This run uses the IHP SG13G2 PDK with a modified .lib file. The gates' delay, capacitance and power values were changed, so the results differ from those of the original IHP SG13G2. The other PDK files (.lef, .gds, wire RC) are unchanged.

## src/rtl/alu_result_buffer.sv

```systemverilog
// Result FIFO behind the ALU: buffers {slt,zero,carry,data} for a valid/ready consumer,
// tracks saturating zero/carry statistics and a sticky overflow for dropped results.
module alu_result_buffer #(
  parameter int WIDTH     = 8,
  parameter int DEPTH     = 4,
  parameter int CNT_WIDTH = 8
) (
  input  logic                       clk,
  input  logic                       rst,
  input  logic [WIDTH-1:0]           data_in,
  input  logic                       carry_in,
  input  logic                       zero_in,
  input  logic                       slt_in,
  input  logic                       valid_in,
  output logic [WIDTH-1:0]           out_data,
  output logic                       out_carry,
  output logic                       out_zero,
  output logic                       out_slt,
  output logic                       out_valid,
  input  logic                       out_ready,
  output logic [$clog2(DEPTH):0]     fill_level,
  output logic                       full,
  output logic                       empty,
  output logic                       overflow,
  input  logic                       clr_overflow,
  output logic [CNT_WIDTH-1:0]       zero_count,
  output logic [CNT_WIDTH-1:0]       carry_count
);

  localparam int PTR_W   = $clog2(DEPTH);
  localparam int FILL_W  = PTR_W + 1;
  localparam int ENTRY_W = WIDTH + 3;
  localparam logic [FILL_W-1:0]    FULL_LVL = FILL_W'(DEPTH);
  localparam logic [CNT_WIDTH-1:0] CNT_MAX  = {CNT_WIDTH{1'b1}};

  logic [ENTRY_W-1:0]   r_mem [DEPTH];
  logic [PTR_W-1:0]     r_wrPtr;
  logic [PTR_W-1:0]     r_rdPtr;
  logic [FILL_W-1:0]    r_fill;
  logic                 r_overflow;
  logic [CNT_WIDTH-1:0] r_zeroCnt;
  logic [CNT_WIDTH-1:0] r_carryCnt;

  logic                 w_full;
  logic                 w_empty;
  logic                 w_push;
  logic                 w_pop;
  logic                 w_drop;
  logic [ENTRY_W-1:0]   w_head;

  assign w_full  = (r_fill == FULL_LVL);
  assign w_empty = (r_fill == '0);
  assign w_pop   = ~w_empty & out_ready;
  // A full FIFO still accepts a result when the head leaves on the same edge.
  assign w_push  = valid_in & (~w_full | w_pop);
  assign w_drop  = valid_in & ~w_push;

  always_ff @(posedge clk) begin
    if (w_push) begin
      r_mem[r_wrPtr] <= {slt_in, zero_in, carry_in, data_in};
    end
  end

  always_ff @(posedge clk or posedge rst) begin
    if (rst) begin
      r_wrPtr    <= '0;
      r_rdPtr    <= '0;
      r_fill     <= '0;
      r_overflow <= 1'b0;
      r_zeroCnt  <= '0;
      r_carryCnt <= '0;
    end else begin
      if (w_push) begin
        r_wrPtr <= r_wrPtr + 1'b1;
      end
      if (w_pop) begin
        r_rdPtr <= r_rdPtr + 1'b1;
      end
      if (w_push && !w_pop) begin
        r_fill <= r_fill + 1'b1;
      end else if (!w_push && w_pop) begin
        r_fill <= r_fill - 1'b1;
      end
      // Clear beats a same-cycle drop, so that drop goes unrecorded.
      if (clr_overflow) begin
        r_overflow <= 1'b0;
      end else if (w_drop) begin
        r_overflow <= 1'b1;
      end
      if (w_push && zero_in && (r_zeroCnt != CNT_MAX)) begin
        r_zeroCnt <= r_zeroCnt + 1'b1;
      end
      if (w_push && carry_in && (r_carryCnt != CNT_MAX)) begin
        r_carryCnt <= r_carryCnt + 1'b1;
      end
    end
  end

  assign w_head = r_mem[r_rdPtr];
  assign {out_slt, out_zero, out_carry, out_data} = w_empty ? '0 : w_head;

  assign out_valid   = ~w_empty;
  assign fill_level  = r_fill;
  assign full        = w_full;
  assign empty       = w_empty;
  assign overflow    = r_overflow;
  assign zero_count  = r_zeroCnt;
  assign carry_count = r_carryCnt;

endmodule

```

## config.mk

```make
export PLATFORM = ihp-sg13g2
export DESIGN_NAME = alu_result_buffer
export DESIGN_NICKNAME = d
export VERILOG_FILES = /design/src/rtl/alu_result_buffer.sv
export SDC_FILE = /design/constraint.sdc
export NUM_CORES = 1
export LEC_CHECK = 0
export BUFFER_PORTS_ARGS = -buffer_cell sg13g2_buf_2
export CAP_MARGIN = 20
export CORE_ASPECT_RATIO = 1.5
export CORE_UTILIZATION = 45
export CTS_BUF_LIST = sg13g2_buf_8
export DETAILED_ROUTE_END_ITERATION = 8
export GPL_TIMING_DRIVEN = 0
export LIB_FILES = /design/modified/sg13g2_stdcell_typ_1p20V_25C.lib
export PLACE_DENSITY = 0.69
export SLEW_MARGIN = 20
export SYNTH_ARGS = -nofsm -noshare
export SYNTH_HDL_FRONTEND = slang
export SYNTH_SLANG_ARGS = --single-unit
```

## constraint.sdc

```tcl
create_clock -name clk -period 1.4 [get_ports clk]
set_clock_uncertainty 0.05 [all_clocks]
set_input_delay 0.07 -clock clk [delete_from_list [all_inputs] [get_ports clk]]
set_output_delay 0.07 -clock clk [all_outputs]
set_load 0.03 [all_outputs]
```

## ihp-sg13g2_excerpts/config.mk

```make
# From ihp-sg13g2/config.mk (excerpt)
# A value set with ?= is a default, which the design's own settings replace.
export DONT_USE_CELLS += \
sg13g2_lgcp_1 \
sg13g2_sighold \
sg13g2_slgcp_1 \
sg13g2_dfrbp_2
export MIN_ROUTING_LAYER    ?= Metal2
export MAX_ROUTING_LAYER    ?= Metal5
```

## ihp-sg13g2_excerpts/tech.lef

```lef
# From ihp-sg13g2/lef/sg13g2_tech.lef (excerpt)
LAYER Metal1
  TYPE ROUTING ;
  DIRECTION HORIZONTAL ;
  PITCH 0.42 ;
  WIDTH 0.16 ;
END Metal1
LAYER Metal2
  TYPE ROUTING ;
  DIRECTION VERTICAL ;
  PITCH 0.48 ;
  WIDTH 0.20 ;
END Metal2
LAYER Metal3
  TYPE ROUTING ;
  DIRECTION HORIZONTAL ;
  PITCH 0.42 ;
  WIDTH 0.20 ;
END Metal3
LAYER Metal4
  TYPE ROUTING ;
  DIRECTION VERTICAL ;
  PITCH 0.48 ;
  WIDTH 0.20 ;
END Metal4
LAYER Metal5
  TYPE ROUTING ;
  DIRECTION HORIZONTAL ;
  PITCH 0.42 ;
  WIDTH 0.20 ;
END Metal5
# From ihp-sg13g2/lef/sg13g2_stdcell.lef (excerpt)
SITE CoreSite
  CLASS CORE ;
  SIZE 0.48 BY 3.78 ;
END CoreSite
```

## ihp-sg13g2_excerpts/setRC.tcl

```tcl
# From ihp-sg13g2/setRC.tcl (excerpt)
# Resistance in kohm and capacitance in pF, per um of wire. Final timing uses extracted values instead.
set_layer_rc -layer Metal2 -resistance 2.53519E-03 -capacitance 1.69121E-04
set_layer_rc -layer Metal3 -resistance 1.54329E-03 -capacitance 1.82832E-04
set_layer_rc -layer Metal4 -resistance 6.31424E-04 -capacitance 1.66454E-04
set_layer_rc -layer Metal5 -resistance 6.84051E-04 -capacitance 8.57431E-05
set_wire_rc -signal -resistance 2.07259E-03 -capacitance 1.73072E-04
set_wire_rc -clock -resistance 2.48603E-03 -capacitance 1.44812E-04
```

## ihp-sg13g2_excerpts/modified/cells.lib

```liberty
/* modified .lib (not the original values) */
/* An excerpt, not the whole library; the values are the modified ones that the flow read. Cells:
   for some kinds of gate, the type with the most total area after synthesis of the first run. Some
   cells of the worst setup path after synthesis of the first run are included. Some of that path's
   arcs have their delay table, with only the index points near the path's slews and loads. The
   other tables are samples, cut to their first index points. Everything else is left out. */
/* /design/modified/sg13g2_stdcell_typ_1p20V_25C.lib (modified) */
library (sg13g2_stdcell_typ_1p20V_25C) {
  delay_model : table_lookup;
  capacitive_load_unit (1,pf);
  leakage_power_unit : "1pW";
  time_unit : "1ns";
  voltage_unit : "1V";
  nom_voltage : 1.2;
  power_lut_template (POWER_7x7ds1) {
    variable_1 : input_transition_time;
    variable_2 : total_output_net_capacitance;
  }
  lu_table_template (TIMING_DELAY_7x7ds1) {
    variable_1 : input_net_transition;
    variable_2 : total_output_net_capacitance;
  }
  power_lut_template (passive_POWER_7x1ds1) {
    variable_1 : input_transition_time;
  }
  cell (sg13g2_a21oi_1) {
    area : 9.072;
    cell_leakage_power : 230.099;
    pin (Y) {
      direction : "output";
      function : "!((A1*A2)+B1)";
      timing () {
        related_pin : "A1";
        timing_sense : negative_unate;
        timing_type : combinational;
        cell_rise (TIMING_DELAY_7x7ds1) {
          index_1 ("0.0186, 0.0966, 0.174");
          index_2 ("0.001, 0.0234, 0.039");
          values ( \
            "0.0619215, 0.235888, 0.354732", \
            "0.0958951, 0.278734, 0.398137", \
            "0.114492, 0.314757, 0.435679" \
          );
        }
      }
    }
    pin (A1) {
      direction : "input";
      capacitance : 0.00268239;
    }
    pin (A2) {
      direction : "input";
      capacitance : 0.00271405;
    }
    pin (B1) {
      direction : "input";
      capacitance : 0.00256168;
    }
  }
  cell (sg13g2_and2_1) {
    area : 9.072;
    cell_leakage_power : 137.61;
    pin (X) {
      direction : "output";
      function : "(A*B)";
      timing () {
        related_pin : "A";
        timing_sense : positive_unate;
        timing_type : combinational;
        cell_fall (TIMING_DELAY_7x7ds1) {
          index_1 ("0.0966, 0.174");
          index_2 ("0.0234, 0.039");
          values ( \
            "0.204676, 0.253416", \
            "0.235976, 0.285004" \
          );
        }
      }
      internal_power () {
        related_pin : "B";
        rise_power (POWER_7x7ds1) {
          index_1 ("0.0186, 0.0966, 0.174");
          index_2 ("0.001, 0.0234, 0.039");
          values ( \
            "0.00437045, 0.00459555, 0.00459687", \
            "0.00423257, 0.00443407, 0.00448795", \
            "0.00420745, 0.00437542, 0.00439486" \
          );
        }
      }
    }
    pin (A) {
      direction : "input";
      capacitance : 0.00233916;
    }
    pin (B) {
      direction : "input";
      capacitance : 0.00233323;
    }
  }
  cell (sg13g2_buf_8) {
    area : 23.5872;
    cell_leakage_power : 1066.74;
    pin (X) {
      direction : "output";
      function : "A";
      timing () {
        related_pin : "A";
        timing_sense : positive_unate;
        timing_type : combinational;
        cell_fall (TIMING_DELAY_7x7ds1) {
          index_1 ("0.0966, 0.174");
          index_2 ("0.001, 0.1872");
          values ( \
            "0.104206, 0.173629", \
            "0.129934, 0.201608" \
          );
        }
      }
    }
    pin (A) {
      direction : "input";
      capacitance : 0.00839446;
    }
  }
  cell (sg13g2_dfrbpq_1) {
    area : 48.9888;
    cell_leakage_power : 918.929;
    pin (Q) {
      direction : "output";
      function : "IQ";
      timing () {
        related_pin : "CLK";
        timing_sense : non_unate;
        timing_type : rising_edge;
        cell_fall (TIMING_DELAY_7x7ds1) {
          index_1 ("0.0186, 0.0966");
          index_2 ("0.0234, 0.039");
          values ( \
            "0.269762, 0.314413", \
            "0.31844, 0.363268" \
          );
        }
      }
    }
    pin (CLK) {
      direction : "input";
      capacitance : 0.00221574;
      internal_power () {
        rise_power (passive_POWER_7x1ds1) {
          index_1 ("0.0186, 0.0966, 0.174");
          values ( \
            "0.00618621, 0.00596988, 0.00598466" \
          );
        }
      }
    }
    pin (D) {
      direction : "input";
      capacitance : 0.0011357;
    }
    pin (RESET_B) {
      direction : "input";
      capacitance : 0.00406933;
    }
    ff (IQ,IQN) {
      clear : "RESET_B'";
      clocked_on : "CLK";
      next_state : "D";
    }
  }
  cell (sg13g2_inv_1) {
    area : 5.4432;
    cell_leakage_power : 112.776;
    pin (Y) {
      direction : "output";
      function : "!(A)";
      timing () {
        related_pin : "A";
        timing_sense : negative_unate;
        timing_type : combinational;
        cell_fall (TIMING_DELAY_7x7ds1) {
          index_1 ("0.174, 0.3294, 0.6408, 1.263");
          index_2 ("0.001, 0.0234");
          values ( \
            "0.0635126, 0.191388", \
            "0.0805998, 0.255578", \
            "0.104034, 0.350396", \
            "0.134719, 0.481867" \
          );
        }
      }
    }
    pin (A) {
      direction : "input";
      capacitance : 0.00306817;
    }
  }
  cell (sg13g2_mux2_1) {
    area : 18.144;
    cell_leakage_power : 448.337;
    pin (X) {
      direction : "output";
      function : "(!S*A0)+(S*A1)";
      timing () {
        related_pin : "A0";
        timing_sense : positive_unate;
        timing_type : combinational;
        cell_rise (TIMING_DELAY_7x7ds1) {
          index_1 ("0.0186, 0.0966");
          index_2 ("0.001, 0.0234, 0.039");
          values ( \
            "0.143083, 0.270982, 0.351376", \
            "0.207401, 0.335903, 0.416471" \
          );
        }
      }
      internal_power () {
        related_pin : "S";
        rise_power (POWER_7x7ds1) {
          index_1 ("0.0186, 0.0966, 0.174");
          index_2 ("0.001, 0.0234, 0.039");
          values ( \
            "0.00553683, 0.005769, 0.00578577", \
            "0.00548111, 0.00570151, 0.00573713", \
            "0.00546208, 0.00563929, 0.00567686" \
          );
        }
      }
    }
    pin (A0) {
      direction : "input";
      capacitance : 0.00308641;
    }
    pin (A1) {
      direction : "input";
      capacitance : 0.00320192;
    }
    pin (S) {
      direction : "input";
      capacitance : 0.00560584;
    }
  }
  cell (sg13g2_nand3_1) {
    area : 9.072;
    cell_leakage_power : 111.597;
    pin (Y) {
      direction : "output";
      function : "!(A*B*C)";
      timing () {
        related_pin : "A";
        timing_sense : negative_unate;
        timing_type : combinational;
        cell_rise (TIMING_DELAY_7x7ds1) {
          index_1 ("0.0186, 0.0966");
          index_2 ("0.001, 0.0234, 0.039");
          values ( \
            "0.035866, 0.125142, 0.185676", \
            "0.0690119, 0.185315, 0.247796" \
          );
        }
      }
    }
    pin (A) {
      direction : "input";
      capacitance : 0.00241901;
    }
    pin (B) {
      direction : "input";
      capacitance : 0.00252797;
    }
    pin (C) {
      direction : "input";
      capacitance : 0.0025025;
    }
  }
  cell (sg13g2_nor2_1) {
    area : 7.2576;
    cell_leakage_power : 136.824;
    pin (Y) {
      direction : "output";
      function : "!(A+B)";
    }
    pin (A) {
      direction : "input";
      capacitance : 0.00282783;
    }
    pin (B) {
      direction : "input";
      capacitance : 0.00271473;
    }
  }
  cell (sg13g2_nor3_1) {
    area : 9.072;
    pin (Y) {
      direction : "output";
      function : "!(A+B+C)";
      timing () {
        related_pin : "A";
        timing_sense : negative_unate;
        timing_type : combinational;
        cell_rise (TIMING_DELAY_7x7ds1) {
          index_1 ("0.0186, 0.0966");
          index_2 ("0.0234, 0.039");
          values ( \
            "0.292138, 0.436871", \
            "0.321163, 0.466349" \
          );
        }
      }
    }
    pin (A) {
      direction : "input";
      capacitance : 0.00280021;
    }
    pin (B) {
      direction : "input";
      capacitance : 0.0028107;
    }
    pin (C) {
      direction : "input";
      capacitance : 0.00269585;
    }
  }
  cell (sg13g2_o21ai_1) {
    area : 9.072;
    cell_leakage_power : 172.23;
    pin (Y) {
      direction : "output";
      function : "!((A1+A2)*B1)";
      timing () {
        related_pin : "A1";
        timing_sense : negative_unate;
        timing_type : combinational;
        cell_rise (TIMING_DELAY_7x7ds1) {
          index_1 ("0.0186, 0.0966, 0.174");
          index_2 ("0.001, 0.0234");
          values ( \
            "0.0775361, 0.259407", \
            "0.110604, 0.296997", \
            "0.132105, 0.329167" \
          );
        }
      }
    }
    pin (A1) {
      direction : "input";
      capacitance : 0.0028321;
    }
    pin (A2) {
      direction : "input";
      capacitance : 0.0028061;
    }
    pin (B1) {
      direction : "input";
      capacitance : 0.00269609;
    }
  }
  cell (sg13g2_or2_1) {
    area : 9.072;
    cell_leakage_power : 166.598;
    pin (X) {
      direction : "output";
      function : "(A+B)";
      timing () {
        related_pin : "A";
        timing_sense : positive_unate;
        timing_type : combinational;
        cell_rise (TIMING_DELAY_7x7ds1) {
          index_1 ("0.0186, 0.0966, 0.174");
          index_2 ("0.001, 0.0234");
          values ( \
            "0.077786, 0.168831", \
            "0.129072, 0.220839", \
            "0.162146, 0.255112" \
          );
        }
      }
    }
    pin (A) {
      direction : "input";
      capacitance : 0.00249344;
    }
    pin (B) {
      direction : "input";
      capacitance : 0.00232009;
    }
  }
  cell (sg13g2_tiehi) {
    area : 7.2576;
    cell_leakage_power : 78.3892;
    pin (L_HI) {
      direction : "output";
      function : "1";
    }
  }
  cell (sg13g2_xnor2_1) {
    area : 14.5152;
    cell_leakage_power : 274.621;
    pin (Y) {
      direction : "output";
      function : "!(A^B)";
      timing () {
        related_pin : "A";
        timing_sense : non_unate;
        timing_type : combinational;
        cell_rise (TIMING_DELAY_7x7ds1) {
          index_1 ("0.0186, 0.0966, 0.174");
          index_2 ("0.001, 0.0234, 0.039");
          values ( \
            "0.069083, 0.236747, 0.350961", \
            "0.104061, 0.2776, 0.392276", \
            "0.12579, 0.312886, 0.428553" \
          );
        }
      }
    }
    pin (A) {
      direction : "input";
      capacitance : 0.00640884;
    }
    pin (B) {
      direction : "input";
      capacitance : 0.00580067;
    }
  }
}
```

The following results are with the modified .lib, not the original.
; Cells and area after synthesis of the first run, for the excerpt's cell types
[synth_cell_usage]
columns = lib_cell, n, area_um2
row1 = dfrbpq_1, 68, 3331.2
row2 = mux2_1, 52, 943.5
row3 = and2_1, 17, 154.2
row4 = buf_8, 6, 141.5
row5 = a21oi_1, 12, 108.9
row6 = nand3_1, 11, 99.8
row7 = nor2_1, 10, 72.6
row8 = o21ai_1, 8, 72.6
row9 = nor3_1, 5, 45.4
row10 = inv_1, 8, 43.5
row11 = xnor2_1, 3, 43.5
row12 = or2_1, 1, 9.1
row13 = tiehi, 1, 7.3
row14 = other types (17), 53, 856.4
row15 = all cells, 255, 5929.5

; Cell delays on the worst setup path before layout of the first run
; Ideal clock, no wire load.
[synth_launch]
kind = register -> output
launch_clk_at_ns = 0.0000
[synth_arcs]
columns = lib_cell, pins, edge_in_out, input_slew_ns, fanout, load_pF, cell_delay_ns, t_out_ns
row1 = dfrbpq_1, CLK to Q, rise to fall, 0.0000, 2, 0.0382, 0.3006, 0.3006
row2 = buf_8, A to X, fall to fall, 0.1585, 9, 0.0254, 0.1341, 0.4347
row3 = nor3_1, A to Y, fall to rise, 0.0318, 2, 0.0331, 0.3873, 0.8220
row4 = inv_1, A to Y, rise to fall, 0.4757, 5, 0.0117, 0.1909, 1.0129
row5 = buf_1, A to X, fall to fall, 0.1481, 10, 0.0510, 0.2269, 1.2398
row6 = and2_1, A to X, fall to fall, 0.1697, 1, 0.0300, 0.2550, 1.4948
[synth_capture]
arrival_time_ns = 1.4948
required_time_ns = 1.2800
slack_ns = -0.2148

The following results are with the modified .lib, not the original.
==> flow_summary.html, run 1 <==
<table>
<tr><th>Metric</th><th>Value</th></tr>
<tr><th colspan="2">Timing</th></tr>
<tr><td>Maximum frequency from static timing analysis</td><td>656.1 MHz</td></tr>
<tr><td>Minimum period implied by the final worst setup slack</td><td>1.524 ns</td></tr>
<tr><td>Worst hold slack</td><td>0.07234 ns</td></tr>
<tr><td>Fin. Hold Viols</td><td>0</td></tr>
<tr><td>Number of pins with negative max-slew slack in the final report</td><td>0</td></tr>
<tr><td>Slew at the pin closest to its max-slew limit</td><td>0.3175 ns</td></tr>
<tr><td>Finish-stage setup viols</td><td>58</td></tr>
<tr><td>Number of max-fanout violations in the final report</td><td>1</td></tr>
<tr><td>Worst relative slew slack</td><td>87.34%</td></tr>
<tr><td>Post-route clock period utilization</td><td>108.9%</td></tr>
<tr><td>Total Neg Setup Slack</td><td>-2.465 ns</td></tr>
<tr><td>Unrepaired setup endpoints after global routing</td><td>true</td></tr>
<tr><td>Final setup margin</td><td>-0.1241 ns</td></tr>
<tr><th colspan="2">Detailed routing</th></tr>
<tr><td>DRC viols</td><td>0</td></tr>
<tr><td>Routed vias/inst</td><td>5.472</td></tr>
<tr><td>Wire length on Metal2</td><td>6472 µm</td></tr>
<tr><td>Wire length on Metal3</td><td>4210 µm</td></tr>
<tr><td>DR WL Metal4</td><td>116 µm</td></tr>
<tr><td>Routed vias</td><td>2386</td></tr>
<tr><td>Mean routed wirelength per cell</td><td>24.77 µm</td></tr>
<tr><td>Number of nets with antenna violations after detailed routing</td><td>0</td></tr>
<tr><td>First-iteration detailed-routing DRC count</td><td>96</td></tr>
<tr><td>Top layer in use</td><td>Metal4</td></tr>
<tr><td>Drt pass-1 iters</td><td>4</td></tr>
<tr><td>Total wire length</td><td>10800 µm</td></tr>
<tr><th colspan="2">Layout</th></tr>
<tr><td>Area added between synthesis and finish</td><td>37.61%</td></tr>
<tr><td>Final-stage net count</td><td>439</td></tr>
<tr><td>Post-route non-filler standard cell count</td><td>436</td></tr>
<tr><td>Fraction of layout cells with a size suffix above 1</td><td>27.98%</td></tr>
<tr><td>Number of diodes</td><td>0</td></tr>
<tr><th colspan="2">Synthesis</th></tr>
<tr><td>Synth Area per Inst</td><td>23.25 µm²</td></tr>
<tr><td>Share of the synthesized area in compound gates (AO/OA/AOI/OAI)</td><td>4.223%</td></tr>
<tr><td>Sequential element share of the synthesized area</td><td>56.18%</td></tr>
<tr><td>Post-Synthesis Cell Area</td><td>0.005929 mm²</td></tr>
<tr><td>Dominant combinational cell family by area after synthesis</td><td>multiplexers</td></tr>
<tr><td>Simple logic cell fraction of the synthesized area</td><td>11.51%</td></tr>
<tr><td>XOR/XNOR Fraction of Synth Area</td><td>0.9792%</td></tr>
<tr><td>Count of state elements after synthesis</td><td>68</td></tr>
<tr><td>Number of unique standard cell types used by synthesis</td><td>30</td></tr>
<tr><td>Multiplexer share of the synthesized area</td><td>22.98%</td></tr>
<tr><td>Yosys warning count</td><td>1</td></tr>
<tr><td>Cells after synthesis</td><td>255</td></tr>
<tr><th colspan="2">Die</th></tr>
<tr><td>Row Count</td><td>36</td></tr>
<tr><td>Vertical extent of the die</td><td>175.6 µm</td></tr>
<tr><td># IOs</td><td>50</td></tr>
<tr><td>Tap cell count</td><td>0</td></tr>
<tr><td>Die outline area</td><td>0.02260 mm²</td></tr>
<tr><td>Core Area</td><td>0.01267 mm²</td></tr>
<tr><td>Initial cell density of the core</td><td>46.79%</td></tr>
<tr><td>Width of the die</td><td>128.7 µm</td></tr>
<tr><th colspan="2">CTS</th></tr>
<tr><td>Clock tree from TritonCTS</td><td>done</td></tr>
<tr><td>Clock transition at the register clock pins on the worst setup and hold paths after CTS</td><td>0.03 ns</td></tr>
<tr><td>H-tree lvl count</td><td>4</td></tr>
<tr><td>Clock net sink count</td><td>68</td></tr>
<tr><td>Num CTS Buffers</td><td>17</td></tr>
<tr><td>Insertion delay of the later-clocked pin in the worst-skew pair</td><td>0.24 ns</td></tr>
<tr><td>Worst-case clock buffer depth</td><td>2</td></tr>
<tr><td>Root buffer selected by CTS</td><td>buf_8</td></tr>
<tr><th colspan="2">Critical path</th></tr>
<tr><td>Worst-path fanout max</td><td>6</td></tr>
<tr><td>Startpoint types</td><td>register</td></tr>
<tr><td>Worst-path cell with the longest stage delay</td><td>mux2_1</td></tr>
<tr><td>Number of buffer and inverter instances along the worst setup path</td><td>3</td></tr>
<tr><td>Crit path DAT</td><td>1.55 ns</td></tr>
<tr><td>Worst EP required</td><td>1.42 ns</td></tr>
<tr><td>Number of cells on the critical path</td><td>7</td></tr>
<tr><td>CP max stage delay</td><td>0.33 ns</td></tr>
<tr><td>Critical Setup Path Class</td><td>reg -&gt; reg</td></tr>
<tr><td>Kind of cell adding the most delay to the critical path</td><td>simple AND/OR/NAND/NOR gates</td></tr>
<tr><td>Beginning of the critical path</td><td>fill_level[1]$_DFFE_PP0P_</td></tr>
<tr><td>Worst setup slack for register-to-register paths</td><td>-0.12 ns</td></tr>
<tr><td>R2R depth</td><td>7</td></tr>
<tr><td>Worst-path cell chain</td><td>buf_8 -&gt; nor2_2 -&gt; buf_2 -&gt; buf_8 -&gt; a21oi_2 -&gt; and4_1 -&gt; mux2_1</td></tr>
<tr><td>Dominant cell type by count on the critical path</td><td>buf_8</td></tr>
<tr><td>Type of destination of the critical path</td><td>register</td></tr>
<tr><td>Reg2reg end</td><td>zero_count[6]$_DFFE_PP0P_</td></tr>
<tr><td>Beginning of the worst register-to-register path</td><td>fill_level[1]$_DFFE_PP0P_</td></tr>
<tr><td>Capturing instance or port of the critical path</td><td>zero_count[6]$_DFFE_PP0P_</td></tr>
<tr><th colspan="2">Status</th></tr>
<tr><td>Outcome</td><td>finished with violations</td></tr>
<tr><td>Violations in the final reports</td><td>max-fanout violations, negative setup slack</td></tr>
<tr><th colspan="2">Placement</th></tr>
<tr><td>Placement Setup Slack</td><td>-0.7401 ns</td></tr>
<tr><td>HPWL reported at the end of detailed placement</td><td>7386 µm</td></tr>
<tr><td>Buffers on Ports</td><td>48</td></tr>
<tr><td>Total placed cells including tap cells</td><td>362</td></tr>
<tr><td>Final GP Congestion</td><td>0.5031</td></tr>
<tr><th colspan="2">Global route</th></tr>
<tr><td>Overflow left after global routing</td><td>0</td></tr>
<tr><td>Global-route wire length before repair</td><td>17010 µm</td></tr>
<tr><td>Global router's overall resource usage</td><td>7.014%</td></tr>
<tr><td>Largest net degree at the start of global routing</td><td>17</td></tr>
<tr><td>Initial antenna violation count</td><td>0</td></tr>
<tr><td>Number of global-route vias before repair</td><td>2501</td></tr>
<tr><th colspan="2">Power and ir drop</th></tr>
<tr><td>Areal power density over the cells</td><td>814.6 mW/mm²</td></tr>
<tr><td>Worst vdd rail ir drop</td><td>7143 µV</td></tr>
<tr><td>Leakage component of the power</td><td>509.6 nW</td></tr>
<tr><th colspan="2">Worst hold path</th></tr>
<tr><td>Worst hold path class</td><td>in -&gt; reg</td></tr>
<tr><th colspan="2">Run</th></tr>
<tr><td>Maximum capacitance violations</td><td>0</td></tr>
</table>
## through the flow
step / total power, mW / area (µm²) / util (%)
4_1_cts: 6.618 / 7994 / 63.09
3_3_place_gp: 4.843 / 6710 / 52.95
3_5_place_dp: 4.948 / 6826 / 53.87
6_report: 6.647 / 8159 / 64.39
2_1_floorplan: 4.182 / 6274 / -
5_1_grt: 7.096 / 8159 / 64.39
## cells in the mapped netlist, drive strengths merged
library cell  count  area, µm²
a21o              2      25.40
a21oi            15      152.4
and2             17      154.2
and3              1      12.70
and4              3      43.55
buf              11      194.1
dfrbpq           68       3331
inv               8      43.55
mux2             52      943.5
mux4             11      419.1
nand2            13      94.35
nand2b            5      45.36
nand3            11      99.79
nand3b            2      25.40
nand4             2      21.77
nor2             11      83.46
nor2b             3      30.84
nor3              6      61.69
o21ai             8      72.58
or2               1      9.072
tiehi             1      7.258
xnor2             3      43.55
xor2              1      14.52
## worst register-to-register path, stage by stage, from the launching register on
cell and delay, ns:
dfrbpq_2 0.25, buf_8 0.09, nor2_2 0.05, buf_2 0.09, buf_8 0.08, a21oi_2 0.10
and4_1 0.31, mux2_1 0.33
## layout make-up
class	count	area, µm²
buffer	8	170.6
clock buffer	17	401.0
clock inverter	15	81.65
fill	609	4512
inverter	8	45.36
multi-input combinational	167	2400
sequential	68	3346
tie	44	319.3
timing repair buffer	109	1395
## how the worst min path moves through the flow
stage | from | endpoint | depth (start not counted)
final | zero_in | zero_count[0]$_DFFE_PP0P_ | 3
after global routing | zero_in | zero_count[0]$_DFFE_PP0P_ | 3
after CTS | zero_in | zero_count[0]$_DFFE_PP0P_ | 3
after detailed placement | clr_overflow | overflow$_DFFE_PP0P_ | 2
after global placement | clr_overflow | overflow$_DFFE_PP0P_ | 2
after floorplan | clr_overflow | overflow$_DFFE_PP0P_ | 1
## registers in the layout, indices dropped and copies added (netlist names)
signal	count
fill_level	3
r_rdPtr	2
r_wrPtr	2
zero_count	8
carry_count	8
overflow	1
r_mem	44
## cells in the final DEF (no fill, tap or decap), types with 9 or more instances in the layout
master,netlist,layout
nand2_1,13,12
dfrbpq_1,68,60
mux2_1,52,52
tiehi,1,44
a21oi_1,12,9
nor2_1,10,10
buf_2,1,46
nand3_1,11,11
buf_1,2,35
buf_8,6,34
inv_1,8,22
buf_4,2,11
mux4_1,11,11
and2_1,17,17
## kinds of logic after synthesis
logic type                after synthesis
xor gates and xnor gates                4
muxes                                  63
AOI/OAI and AO/OA                      25
DFF                                    68
other                                   1
buffers and inverters                  19
and+or+nand+nor                        75
## per-layer routing
| layer | vias up | GRT usage, % |
|---|---|---|
| Metal3 | 27 | 9.875 |
| Metal4 | 0 | 0 |
| Metal2 | 1075 | 19.06 |
| Metal1 | 1284 | - |
| Metal5 | - | 0 |
## what timing repair did
item                       CTS  global route
gates cloned                 0             0
hold buffers                 1             0
pin swaps                   13            19
resized for setup           63            21
hold endpoints to repair     1             0
setup buffers               44            17
setup endpoints to repair   70            68
## power breakdown
group / internal (mW) / switching (mW)
logic: 1.42 / 1.51
registers: 2.16 / 0.400
clock network: 0.625 / 0.529
total: 4.21 / 2.43
Note: power is estimated with default switching activity, not from simulation.
==> run 2, diff against run 1 <==
--- a/config.mk
+++ b/config.mk
@@ -18,3 +18,4 @@
 export SYNTH_ARGS = -nofsm -noshare
 export SYNTH_HDL_FRONTEND = slang
 export SYNTH_SLANG_ARGS = --single-unit
+export TNS_END_PERCENT = 1
The following results are with the modified .lib, not the original.
==> run 2 against run 1 <==
  * The run still ends with max-fanout violations, negative setup slack unresolved
  * Worst setup slack improved by 0.042 ns
  * Design area decreased by 2.1%
  * Global-route usage decreased by 0.15 points
  * Die area unchanged
  * Cell count decreased by 1.8%
  * First-iteration DRC count increased by 2.1%
  * Worst hold slack improved by 0.0086 ns
  * Non-clock buffer count decreased by 8
  * Count of clock-buffer cells in the layout unchanged
  * Critical endpoint is now out_zero
==> flow_summary.html, run 2 (synthesized netlist as in run 1, its figures left out) <==
<table>
<tr><th>Metric</th><th>Value</th></tr>
<tr><th colspan="2">Global route</th></tr>
<tr><td>Number of global-route vias before repair</td><td>2527 (was 2501)</td></tr>
<tr><td>Metal2 Resource Use GR</td><td>17.86% (was 19.06%)</td></tr>
<tr><td>Global router's overall resource usage</td><td>6.861% (was 7.014%)</td></tr>
<tr><td>Initial antenna violation count</td><td>0 (unchanged)</td></tr>
<tr><td>Largest net degree at the start of global routing</td><td>17 (unchanged)</td></tr>
<tr><td>Busiest layer in global routing</td><td>Metal2 (unchanged)</td></tr>
<tr><td>GR Metal3 Demand/Resource</td><td>10.22% (was 9.875%)</td></tr>
<tr><td>Global-route wire length before repair</td><td>16930 µm (was 17010 µm)</td></tr>
<tr><td>Global-route track usage on Metal4</td><td>0.1008% (was 0%)</td></tr>
<tr><td>Overflow left after global routing</td><td>0 (unchanged)</td></tr>
<tr><th colspan="2">CTS</th></tr>
<tr><td>Num CTS Buffers</td><td>17 (unchanged)</td></tr>
<tr><td>Clock net sink count</td><td>68 (unchanged)</td></tr>
<tr><td>Root buffer selected by CTS</td><td>buf_8 (unchanged)</td></tr>
<tr><td>Worst-case clock buffer depth</td><td>2 (unchanged)</td></tr>
<tr><td>Clock transition at the register clock pins on the worst setup and hold paths after CTS</td><td>0.03 ns (about the same)</td></tr>
<tr><td>Clock tree from TritonCTS</td><td>done (unchanged)</td></tr>
<tr><td>H-tree lvl count</td><td>4 (unchanged)</td></tr>
<tr><td>Insertion delay of the later-clocked pin in the worst-skew pair</td><td>0.23 ns (was 0.24 ns)</td></tr>
<tr><th colspan="2">Detailed routing</th></tr>
<tr><td>Number of nets with antenna violations after detailed routing</td><td>0 (unchanged)</td></tr>
<tr><td>DRC viols</td><td>0 (unchanged)</td></tr>
<tr><td>Routed vias/inst</td><td>5.432 (was 5.472)</td></tr>
<tr><td>First-iteration detailed-routing DRC count</td><td>98 (was 96)</td></tr>
<tr><td>Drt pass-1 iters</td><td>4 (unchanged)</td></tr>
<tr><td>Routed vias</td><td>2325 (was 2386)</td></tr>
<tr><td>Mean routed wirelength per cell</td><td>24.74 µm (was 24.77 µm)</td></tr>
<tr><td>Total wire length</td><td>10590 µm (was 10800 µm)</td></tr>
<tr><th colspan="2">Layout</th></tr>
<tr><td>Fraction of layout cells with a size suffix above 1</td><td>27.34% (was 27.98%)</td></tr>
<tr><td>Largest register by flop count</td><td>r_mem (unchanged)</td></tr>
<tr><td>Commonest non-fill, non-tap cells in the layout</td><td>dfrbpq_1 (60), mux2_1 (52), buf_2 (51) (was dfrbpq_1 (60), mux2_1 (52), buf_2 (46))</td></tr>
<tr><td>Post-route non-filler standard cell count</td><td>428 (was 436)</td></tr>
<tr><td>Max reg flops</td><td>44 (unchanged)</td></tr>
<tr><td>Final-stage net count</td><td>431 (was 439)</td></tr>
<tr><td>Most frequent standard cell in the layout excluding fill and tap cells</td><td>dfrbpq_1 (unchanged)</td></tr>
<tr><td>Number of diodes</td><td>0 (unchanged)</td></tr>
<tr><td>Area added between synthesis and finish</td><td>34.70% (was 37.61%)</td></tr>
<tr><th colspan="2">Timing</th></tr>
<tr><td>Number of pins with negative max-slew slack in the final report</td><td>0 (unchanged)</td></tr>
<tr><td>Slew at the pin closest to its max-slew limit</td><td>0.3391 ns (was 0.3175 ns)</td></tr>
<tr><td>Minimum period implied by the final worst setup slack</td><td>1.482 ns (was 1.524 ns)</td></tr>
<tr><td>Unrepaired setup endpoints after global routing</td><td>true (unchanged)</td></tr>
<tr><td>Worst hold slack</td><td>0.08098 ns (was 0.07234 ns)</td></tr>
<tr><td>Total Neg Setup Slack</td><td>-2.436 ns (was -2.465 ns)</td></tr>
<tr><td>Final setup margin</td><td>-0.08192 ns (was -0.1241 ns)</td></tr>
<tr><td>Worst relative slew slack</td><td>86.48% (was 87.34%)</td></tr>
<tr><td>Number of max-fanout violations in the final report</td><td>1 (unchanged)</td></tr>
<tr><td>Maximum frequency from static timing analysis</td><td>674.8 MHz (was 656.1 MHz)</td></tr>
<tr><td>Finish-stage setup viols</td><td>59 (was 58)</td></tr>
<tr><td>Post-route clock period utilization</td><td>105.9% (was 108.9%)</td></tr>
<tr><td>Fin. Hold Viols</td><td>0 (unchanged)</td></tr>
<tr><th colspan="2">Die</th></tr>
<tr><td>Tap cell count</td><td>0 (unchanged)</td></tr>
<tr><td>Die outline area</td><td>0.02260 mm² (unchanged)</td></tr>
<tr><td>Vertical extent of the die</td><td>175.6 µm (unchanged)</td></tr>
<tr><td>Core Area</td><td>0.01267 mm² (unchanged)</td></tr>
<tr><td>Width of the die</td><td>128.7 µm (unchanged)</td></tr>
<tr><td>Row Count</td><td>36 (unchanged)</td></tr>
<tr><td># IOs</td><td>50 (unchanged)</td></tr>
<tr><td>Initial cell density of the core</td><td>46.79% (unchanged)</td></tr>
<tr><th colspan="2">Worst hold path</th></tr>
<tr><td>Worst hold path class</td><td>in -&gt; reg (unchanged)</td></tr>
<tr><th colspan="2">Critical path</th></tr>
<tr><td>Startpoint types</td><td>register (unchanged)</td></tr>
<tr><td>Crit path DAT</td><td>1.36 ns (was 1.55 ns)</td></tr>
<tr><td>Type of destination of the critical path</td><td>output pin (was register)</td></tr>
<tr><td>Worst-path fanout max</td><td>8 (was 6)</td></tr>
<tr><td>Worst EP required</td><td>1.28 ns (was 1.42 ns)</td></tr>
<tr><td>Critical Setup Path Class</td><td>reg -&gt; out (was reg -&gt; reg)</td></tr>
<tr><td>Worst setup slack for register-to-register paths</td><td>-0.08 ns (was -0.12 ns)</td></tr>
<tr><th colspan="2">Run</th></tr>
<tr><td>Maximum capacitance violations</td><td>0 (unchanged)</td></tr>
<tr><th colspan="2">Status</th></tr>
<tr><td>Outcome</td><td>finished with violations (unchanged)</td></tr>
<tr><td>Violations in the final reports</td><td>max-fanout violations, negative setup slack (unchanged)</td></tr>
<tr><th colspan="2">Power and ir drop</th></tr>
<tr><td>Areal power density over the cells</td><td>826.1 mW/mm² (was 814.6 mW/mm²)</td></tr>
<tr><td>Leakage component of the power</td><td>513.8 nW (was 509.6 nW)</td></tr>
<tr><td>Worst vdd rail ir drop</td><td>4541 µV (was 7143 µV)</td></tr>
<tr><th colspan="2">Placement</th></tr>
<tr><td>Total placed cells including tap cells</td><td>362 (unchanged)</td></tr>
<tr><td>HPWL reported at the end of detailed placement</td><td>7444 µm (was 7386 µm)</td></tr>
<tr><td>Buffers on Ports</td><td>48 (unchanged)</td></tr>
<tr><td>Final GP Congestion</td><td>0.5067 (was 0.5031)</td></tr>
</table>
## run 2: power by group
part | internal, mW | switching, mW | total (mW)
Combinational | 1.39 | 1.50 | 2.89
Clock | 0.625 | 0.531 | 1.16
Sequential | 2.16 | 0.393 | 2.56
## run 2: path summary, 6_finish.rpt
kind / depth (start not counted) / start / to
hold reg to reg: 2 / overflow$_DFFE_PP0P_ / overflow$_DFFE_PP0P_
max in group asynchronous: 4 / rst / r_rdPtr[0]$_DFFE_PP0P_
hold / removal: 3 / zero_in / zero_count[0]$_DFFE_PP0P_
setup / recovery: 6 / r_rdPtr[0]$_DFFE_PP0P_ / out_zero
min in group asynchronous: 3 / rst / zero_count[0]$_DFFE_PP0P_
setup reg to reg: 9 / fill_level[0]$_DFFE_PP0P_ / r_mem[0][0]$_DFFE_PP_
## run 2: worst max-delay path: stages, from the launching register on
cell and delay, ns:
dfrbpq_2 0.24, buf_8 0.08, buf_16 0.07, buf_16 0.08
mux4_1 0.42, and2_1 0.15, buf_8 0.09
## run 2: timing repair
action                                  CTS  global route
resized for setup                        60            11
hold endpoints to repair                  1             0
endpoints found under the setup margin   69            68
hold buffers                              1             0
pin swaps                                13            12
setup buffers                            33             9
## run 2: layer usage
layer | routed length, µm | share of wire (%)
Metal5 | 0 | 0
Metal4 | 145 | 1.4
Metal3 | 4315 | 41
Metal2 | 6126 | 58
## run 2: area by class of cell
cell class              count  area [µm²]
tie cells                  44       319.3
flip-flops and latches     68        3346
fillers                   626        4685
multi-input cells         167        2379
plain buffers               9       203.2
inverters                   8       45.36
clock inverters            15       81.65
clock buffers              17       401.0
repair buffers            100        1212
## run 2: through the flow
stage	worst slack (ns)	total power [mW]	area [µm²]	utilization, %
final	-0.08192	6.598	7987	63.03
after floorplan	-0.07075	4.182	6274	-
after global placement	-0.2106	4.846	6710	52.95
after global routing	-0.1849	7.059	7987	63.03
after detailed placement	-0.7101	4.957	6826	53.87
after CTS	-0.1088	6.610	7909	62.41
==> run 3, diff against run 2 <==
--- a/config.mk
+++ b/config.mk
@@ -8,6 +8,7 @@
 export BUFFER_PORTS_ARGS = -buffer_cell sg13g2_buf_2
 export CAP_MARGIN = 20
 export CORE_ASPECT_RATIO = 1.5
+export CORE_MARGIN = 18
 export CORE_UTILIZATION = 45
 export CTS_BUF_LIST = sg13g2_buf_8
 export DETAILED_ROUTE_END_ITERATION = 8
The following results are with the modified .lib, not the original.
==> run 3 against run 2 <==
  * The flow still finishes with violations (max-fanout violations, negative setup slack)
  * Design area decreased by 1.5%
  * Utilization is 0.97 points lower
  * Via count fell by 0.26%
  * Power decreased by 1.0%
  * Largest power group unchanged
  * Highest routed layer unchanged
==> flow_summary.html, run 3 (synthesized netlist as in run 1, its figures left out) <==
<table>
<tr><th>Metric</th><th>Value</th></tr>
<tr><th colspan="2">Status</th></tr>
<tr><td>Outcome</td><td>finished with violations (unchanged)</td></tr>
<tr><td>Violations in the final reports</td><td>max-fanout violations, negative setup slack (unchanged)</td></tr>
<tr><th colspan="2">Timing</th></tr>
<tr><td>Maximum frequency from static timing analysis</td><td>669.2 MHz (was 674.8 MHz)</td></tr>
<tr><td>Minimum period implied by the final worst setup slack</td><td>1.494 ns (was 1.482 ns)</td></tr>
<tr><td>Total Neg Setup Slack</td><td>-2.186 ns (was -2.436 ns)</td></tr>
<tr><td>Number of max-fanout violations in the final report</td><td>1 (unchanged)</td></tr>
<tr><td>Worst relative slew slack</td><td>87.92% (was 86.48%)</td></tr>
<tr><td>Finish-stage setup viols</td><td>50 (was 59)</td></tr>
<tr><td>Unrepaired setup endpoints after global routing</td><td>true (unchanged)</td></tr>
<tr><td>Final setup margin</td><td>-0.09434 ns (was -0.08192 ns)</td></tr>
<tr><td>Fin. Hold Viols</td><td>0 (unchanged)</td></tr>
<tr><td>Number of pins with negative max-slew slack in the final report</td><td>0 (unchanged)</td></tr>
<tr><td>Post-route clock period utilization</td><td>106.7% (was 105.9%)</td></tr>
<tr><td>Slew at the pin closest to its max-slew limit</td><td>0.3030 ns (was 0.3391 ns)</td></tr>
<tr><th colspan="2">Worst hold path</th></tr>
<tr><td>Cells on Worst Hold Path</td><td>3 (unchanged)</td></tr>
<tr><td>Capture endpoint of the worst hold path</td><td>zero_count[0]$_DFFE_PP0P_ (unchanged)</td></tr>
<tr><td>Launch instance of the worst min-delay path</td><td>zero_in (unchanged)</td></tr>
<tr><td>Worst hold path class</td><td>in -&gt; reg (unchanged)</td></tr>
<tr><th colspan="2">Power and ir drop</th></tr>
<tr><td>Total chip power</td><td>6.529 mW (was 6.598 mW)</td></tr>
<tr><td>Worst vdd rail ir drop</td><td>7096 µV (was 4541 µV)</td></tr>
<tr><td>Areal power density over the cells</td><td>830.3 mW/mm² (was 826.1 mW/mm²)</td></tr>
<tr><td>Leakage component of the power</td><td>528.8 nW (was 513.8 nW)</td></tr>
<tr><th colspan="2">Placement</th></tr>
<tr><td>HPWL reported at the end of detailed placement</td><td>7512 µm (was 7444 µm)</td></tr>
<tr><td>Area post-placement</td><td>0.006826 mm² (unchanged)</td></tr>
<tr><td>Placement Setup Slack</td><td>-0.6823 ns (was -0.7101 ns)</td></tr>
<tr><td>Final GP Congestion</td><td>0.5066 (was 0.5067)</td></tr>
<tr><td>Buffers on Ports</td><td>48 (unchanged)</td></tr>
<tr><th colspan="2">Critical path</th></tr>
<tr><td>Critical Setup Path Class</td><td>reg -&gt; reg (was reg -&gt; out)</td></tr>
<tr><td>R2R depth</td><td>6 (was 9)</td></tr>
<tr><td>Worst-path cell with the longest stage delay</td><td>mux2_1 (was mux4_1)</td></tr>
<tr><td>Beginning of the worst register-to-register path</td><td>fill_level[0]$_DFFE_PP0P_ (unchanged)</td></tr>
<tr><td>Worst-path cell chain</td><td>buf_8 -&gt; nor2_2 -&gt; buf_2 -&gt; a21oi_2 -&gt; and4_1 -&gt; mux2_1 (was buf_8 -&gt; buf_16 -&gt; buf_16 -&gt; mux4_1 -&gt; and2_1 -&gt; buf_8)</td></tr>
<tr><td>Worst EP required</td><td>1.42 ns (was 1.28 ns)</td></tr>
<tr><td>Type of destination of the critical path</td><td>register (was output pin)</td></tr>
<tr><td>CP max stage delay</td><td>0.33 ns (was 0.42 ns)</td></tr>
<tr><td>Startpoint types</td><td>register (unchanged)</td></tr>
<tr><td>Number of cells on the critical path</td><td>6 (unchanged)</td></tr>
<tr><td>Worst-path fanout max</td><td>8 (unchanged)</td></tr>
<tr><td>Reg2reg end</td><td>zero_count[6]$_DFFE_PP0P_ (was r_mem[0][0]$_DFFE_PP_)</td></tr>
<tr><td>Kind of cell adding the most delay to the critical path</td><td>simple AND/OR/NAND/NOR gates (was multiplexers)</td></tr>
<tr><td>Number of buffer and inverter instances along the worst setup path</td><td>2 (was 4)</td></tr>
<tr><td>Crit path DAT</td><td>1.51 ns (was 1.36 ns)</td></tr>
<tr><td>Worst setup slack for register-to-register paths</td><td>-0.09 ns (was -0.08 ns)</td></tr>
<tr><th colspan="2">Global route</th></tr>
<tr><td>Initial antenna violation count</td><td>0 (unchanged)</td></tr>
<tr><td>Largest net degree at the start of global routing</td><td>17 (unchanged)</td></tr>
<tr><td>Overflow left after global routing</td><td>0 (unchanged)</td></tr>
<tr><td>Global router's overall resource usage</td><td>6.771% (was 6.861%)</td></tr>
<tr><td>Global-route wire length before repair</td><td>16850 µm (was 16930 µm)</td></tr>
<tr><td>Number of global-route vias before repair</td><td>2483 (was 2527)</td></tr>
<tr><th colspan="2">Die</th></tr>
<tr><td>Tap cell count</td><td>0 (unchanged)</td></tr>
<tr><td>Row Count</td><td>36 (unchanged)</td></tr>
<tr><td>Core Area</td><td>0.01267 mm² (unchanged)</td></tr>
<tr><td># IOs</td><td>50 (unchanged)</td></tr>
<tr><td>Vertical extent of the die</td><td>176.6 µm (was 175.6 µm)</td></tr>
<tr><td>Width of the die</td><td>129.7 µm (was 128.7 µm)</td></tr>
<tr><td>Initial cell density of the core</td><td>46.79% (unchanged)</td></tr>
<tr><td>Die outline area</td><td>0.02291 mm² (was 0.02260 mm²)</td></tr>
<tr><th colspan="2">CTS</th></tr>
<tr><td>Clock net sink count</td><td>68 (unchanged)</td></tr>
<tr><td>Clock tree from TritonCTS</td><td>done (unchanged)</td></tr>
<tr><td>Root buffer selected by CTS</td><td>buf_8 (unchanged)</td></tr>
<tr><td>Worst-case clock buffer depth</td><td>2 (unchanged)</td></tr>
<tr><td>Clock transition at the register clock pins on the worst setup and hold paths after CTS</td><td>0.03 ns (about the same)</td></tr>
<tr><td>Insertion delay of the later-clocked pin in the worst-skew pair</td><td>0.23 ns (about the same)</td></tr>
<tr><td>H-tree lvl count</td><td>4 (unchanged)</td></tr>
<tr><td>Num CTS Buffers</td><td>17 (unchanged)</td></tr>
<tr><th colspan="2">Detailed routing</th></tr>
<tr><td>First-iteration detailed-routing DRC count</td><td>123 (was 98)</td></tr>
<tr><td>Drt pass-1 iters</td><td>4 (unchanged)</td></tr>
<tr><td>Total wire length</td><td>10430 µm (was 10590 µm)</td></tr>
<tr><td>Number of nets with antenna violations after detailed routing</td><td>0 (unchanged)</td></tr>
<tr><td>Routed vias/inst</td><td>5.601 (was 5.432)</td></tr>
<tr><td>Routed vias</td><td>2319 (was 2325)</td></tr>
<tr><td>Mean routed wirelength per cell</td><td>25.19 µm (was 24.74 µm)</td></tr>
<tr><td>DRC viols</td><td>0 (unchanged)</td></tr>
<tr><th colspan="2">Layout</th></tr>
<tr><td>Area added between synthesis and finish</td><td>32.62% (was 34.70%)</td></tr>
<tr><td>Largest register by flop count</td><td>r_mem (unchanged)</td></tr>
<tr><td>Final-stage net count</td><td>417 (was 431)</td></tr>
<tr><td>Fraction of layout cells with a size suffix above 1</td><td>27.29% (was 27.34%)</td></tr>
<tr><td>Most frequent standard cell in the layout excluding fill and tap cells</td><td>dfrbpq_1 (unchanged)</td></tr>
<tr><td>Commonest non-fill, non-tap cells in the layout</td><td>dfrbpq_1 (60), mux2_1 (52), buf_2 (48) (was dfrbpq_1 (60), mux2_1 (52), buf_2 (51))</td></tr>
<tr><td>Number of diodes</td><td>0 (unchanged)</td></tr>
<tr><td>Max reg flops</td><td>44 (unchanged)</td></tr>
<tr><td>Post-route cell area</td><td>0.007864 mm² (was 0.007987 mm²)</td></tr>
<tr><td>Final-layout fill cell count</td><td>606 (was 626)</td></tr>
<tr><th colspan="2">Run</th></tr>
<tr><td>Maximum capacitance violations</td><td>0 (unchanged)</td></tr>
</table>
-- run 3: timing repair --
item | CTS | global route
pin swaps | 12 | 16
endpoints found under the hold margin | 1 | 0
resized for setup | 51 | 19
endpoints found under the setup margin | 69 | 64
setup buffers | 29 | 4
hold buffers | 1 | 0
cloned | 0 | 0
-- run 3: worst max path at each step --
| stage | from | slack [ns] | end |
|---|---|---|---|
| 2_1_floorplan | fill_level[2]$_DFFE_PP0P_ | -0.07 | r_mem[1][10]$_DFFE_PP_ |
| 3_3_place_gp | fill_level[2]$_DFFE_PP0P_ | -0.22 | r_mem[0][7]$_DFFE_PP_ |
| 3_5_place_dp | fill_level[0]$_DFFE_PP0P_ | -0.68 | r_mem[1][9]$_DFFE_PP_ |
| 4_1_cts | r_rdPtr[0]$_DFFE_PP0P_ | -0.14 | out_zero |
| 5_1_grt | r_rdPtr[0]$_DFFE_PP0P_ | -0.16 | out_zero |
| 6_report | fill_level[0]$_DFFE_PP0P_ | -0.09 | zero_count[6]$_DFFE_PP0P_ |
-- run 3: report_power, final --
part | internal (mW) | switching [mW]
logic | 1.35 | 1.48
clock network | 0.624 | 0.516
registers | 2.16 | 0.404
-- run 3: area by class of cell --
| cell class | instances | area (µm²) | area share, % |
|---|---|---|---|
| inverter | 8 | 45.36 | 0.5768 |
| clock inverter | 15 | 81.65 | 1.038 |
| clock buffer | 17 | 401.0 | 5.099 |
| sequential | 68 | 3346 | 42.55 |
| timing repair buffer | 87 | 1121 | 14.26 |
| tie | 44 | 319.3 | 4.061 |
| multi-input combinational | 167 | 2379 | 30.25 |
| buffer | 8 | 170.6 | 2.169 |
-- run 3: per-stage QoR --
| stage | instances | utilization (%) | hold slack (ns) |
|---|---|---|---|
| finish | 414 | 62.06 | 0.09182 |
| global route | 414 | 62.06 | 0.08991 |
| CTS | 420 | 62.13 | 0.06489 |
| detailed placement | 362 | 53.87 | 0.1511 |
| global placement | 346 | 52.95 | 0.1498 |
| floorplan | 298 | - | 0.08680 |
-- run 3: worst min-delay path, cell delays in order --
cell and delay, ns:
buf_2 0.10, a21oi_1 0.11, a21oi_1 0.05
-- run 3: routing by layer --
metal	up-vias	routed length, µm	GRT usage [%]
Metal5	-	0	0
Metal4	0	109	0
Metal3	40	4143	9.286
Metal2	1039	6174	19.22
Metal1	1240	-	-
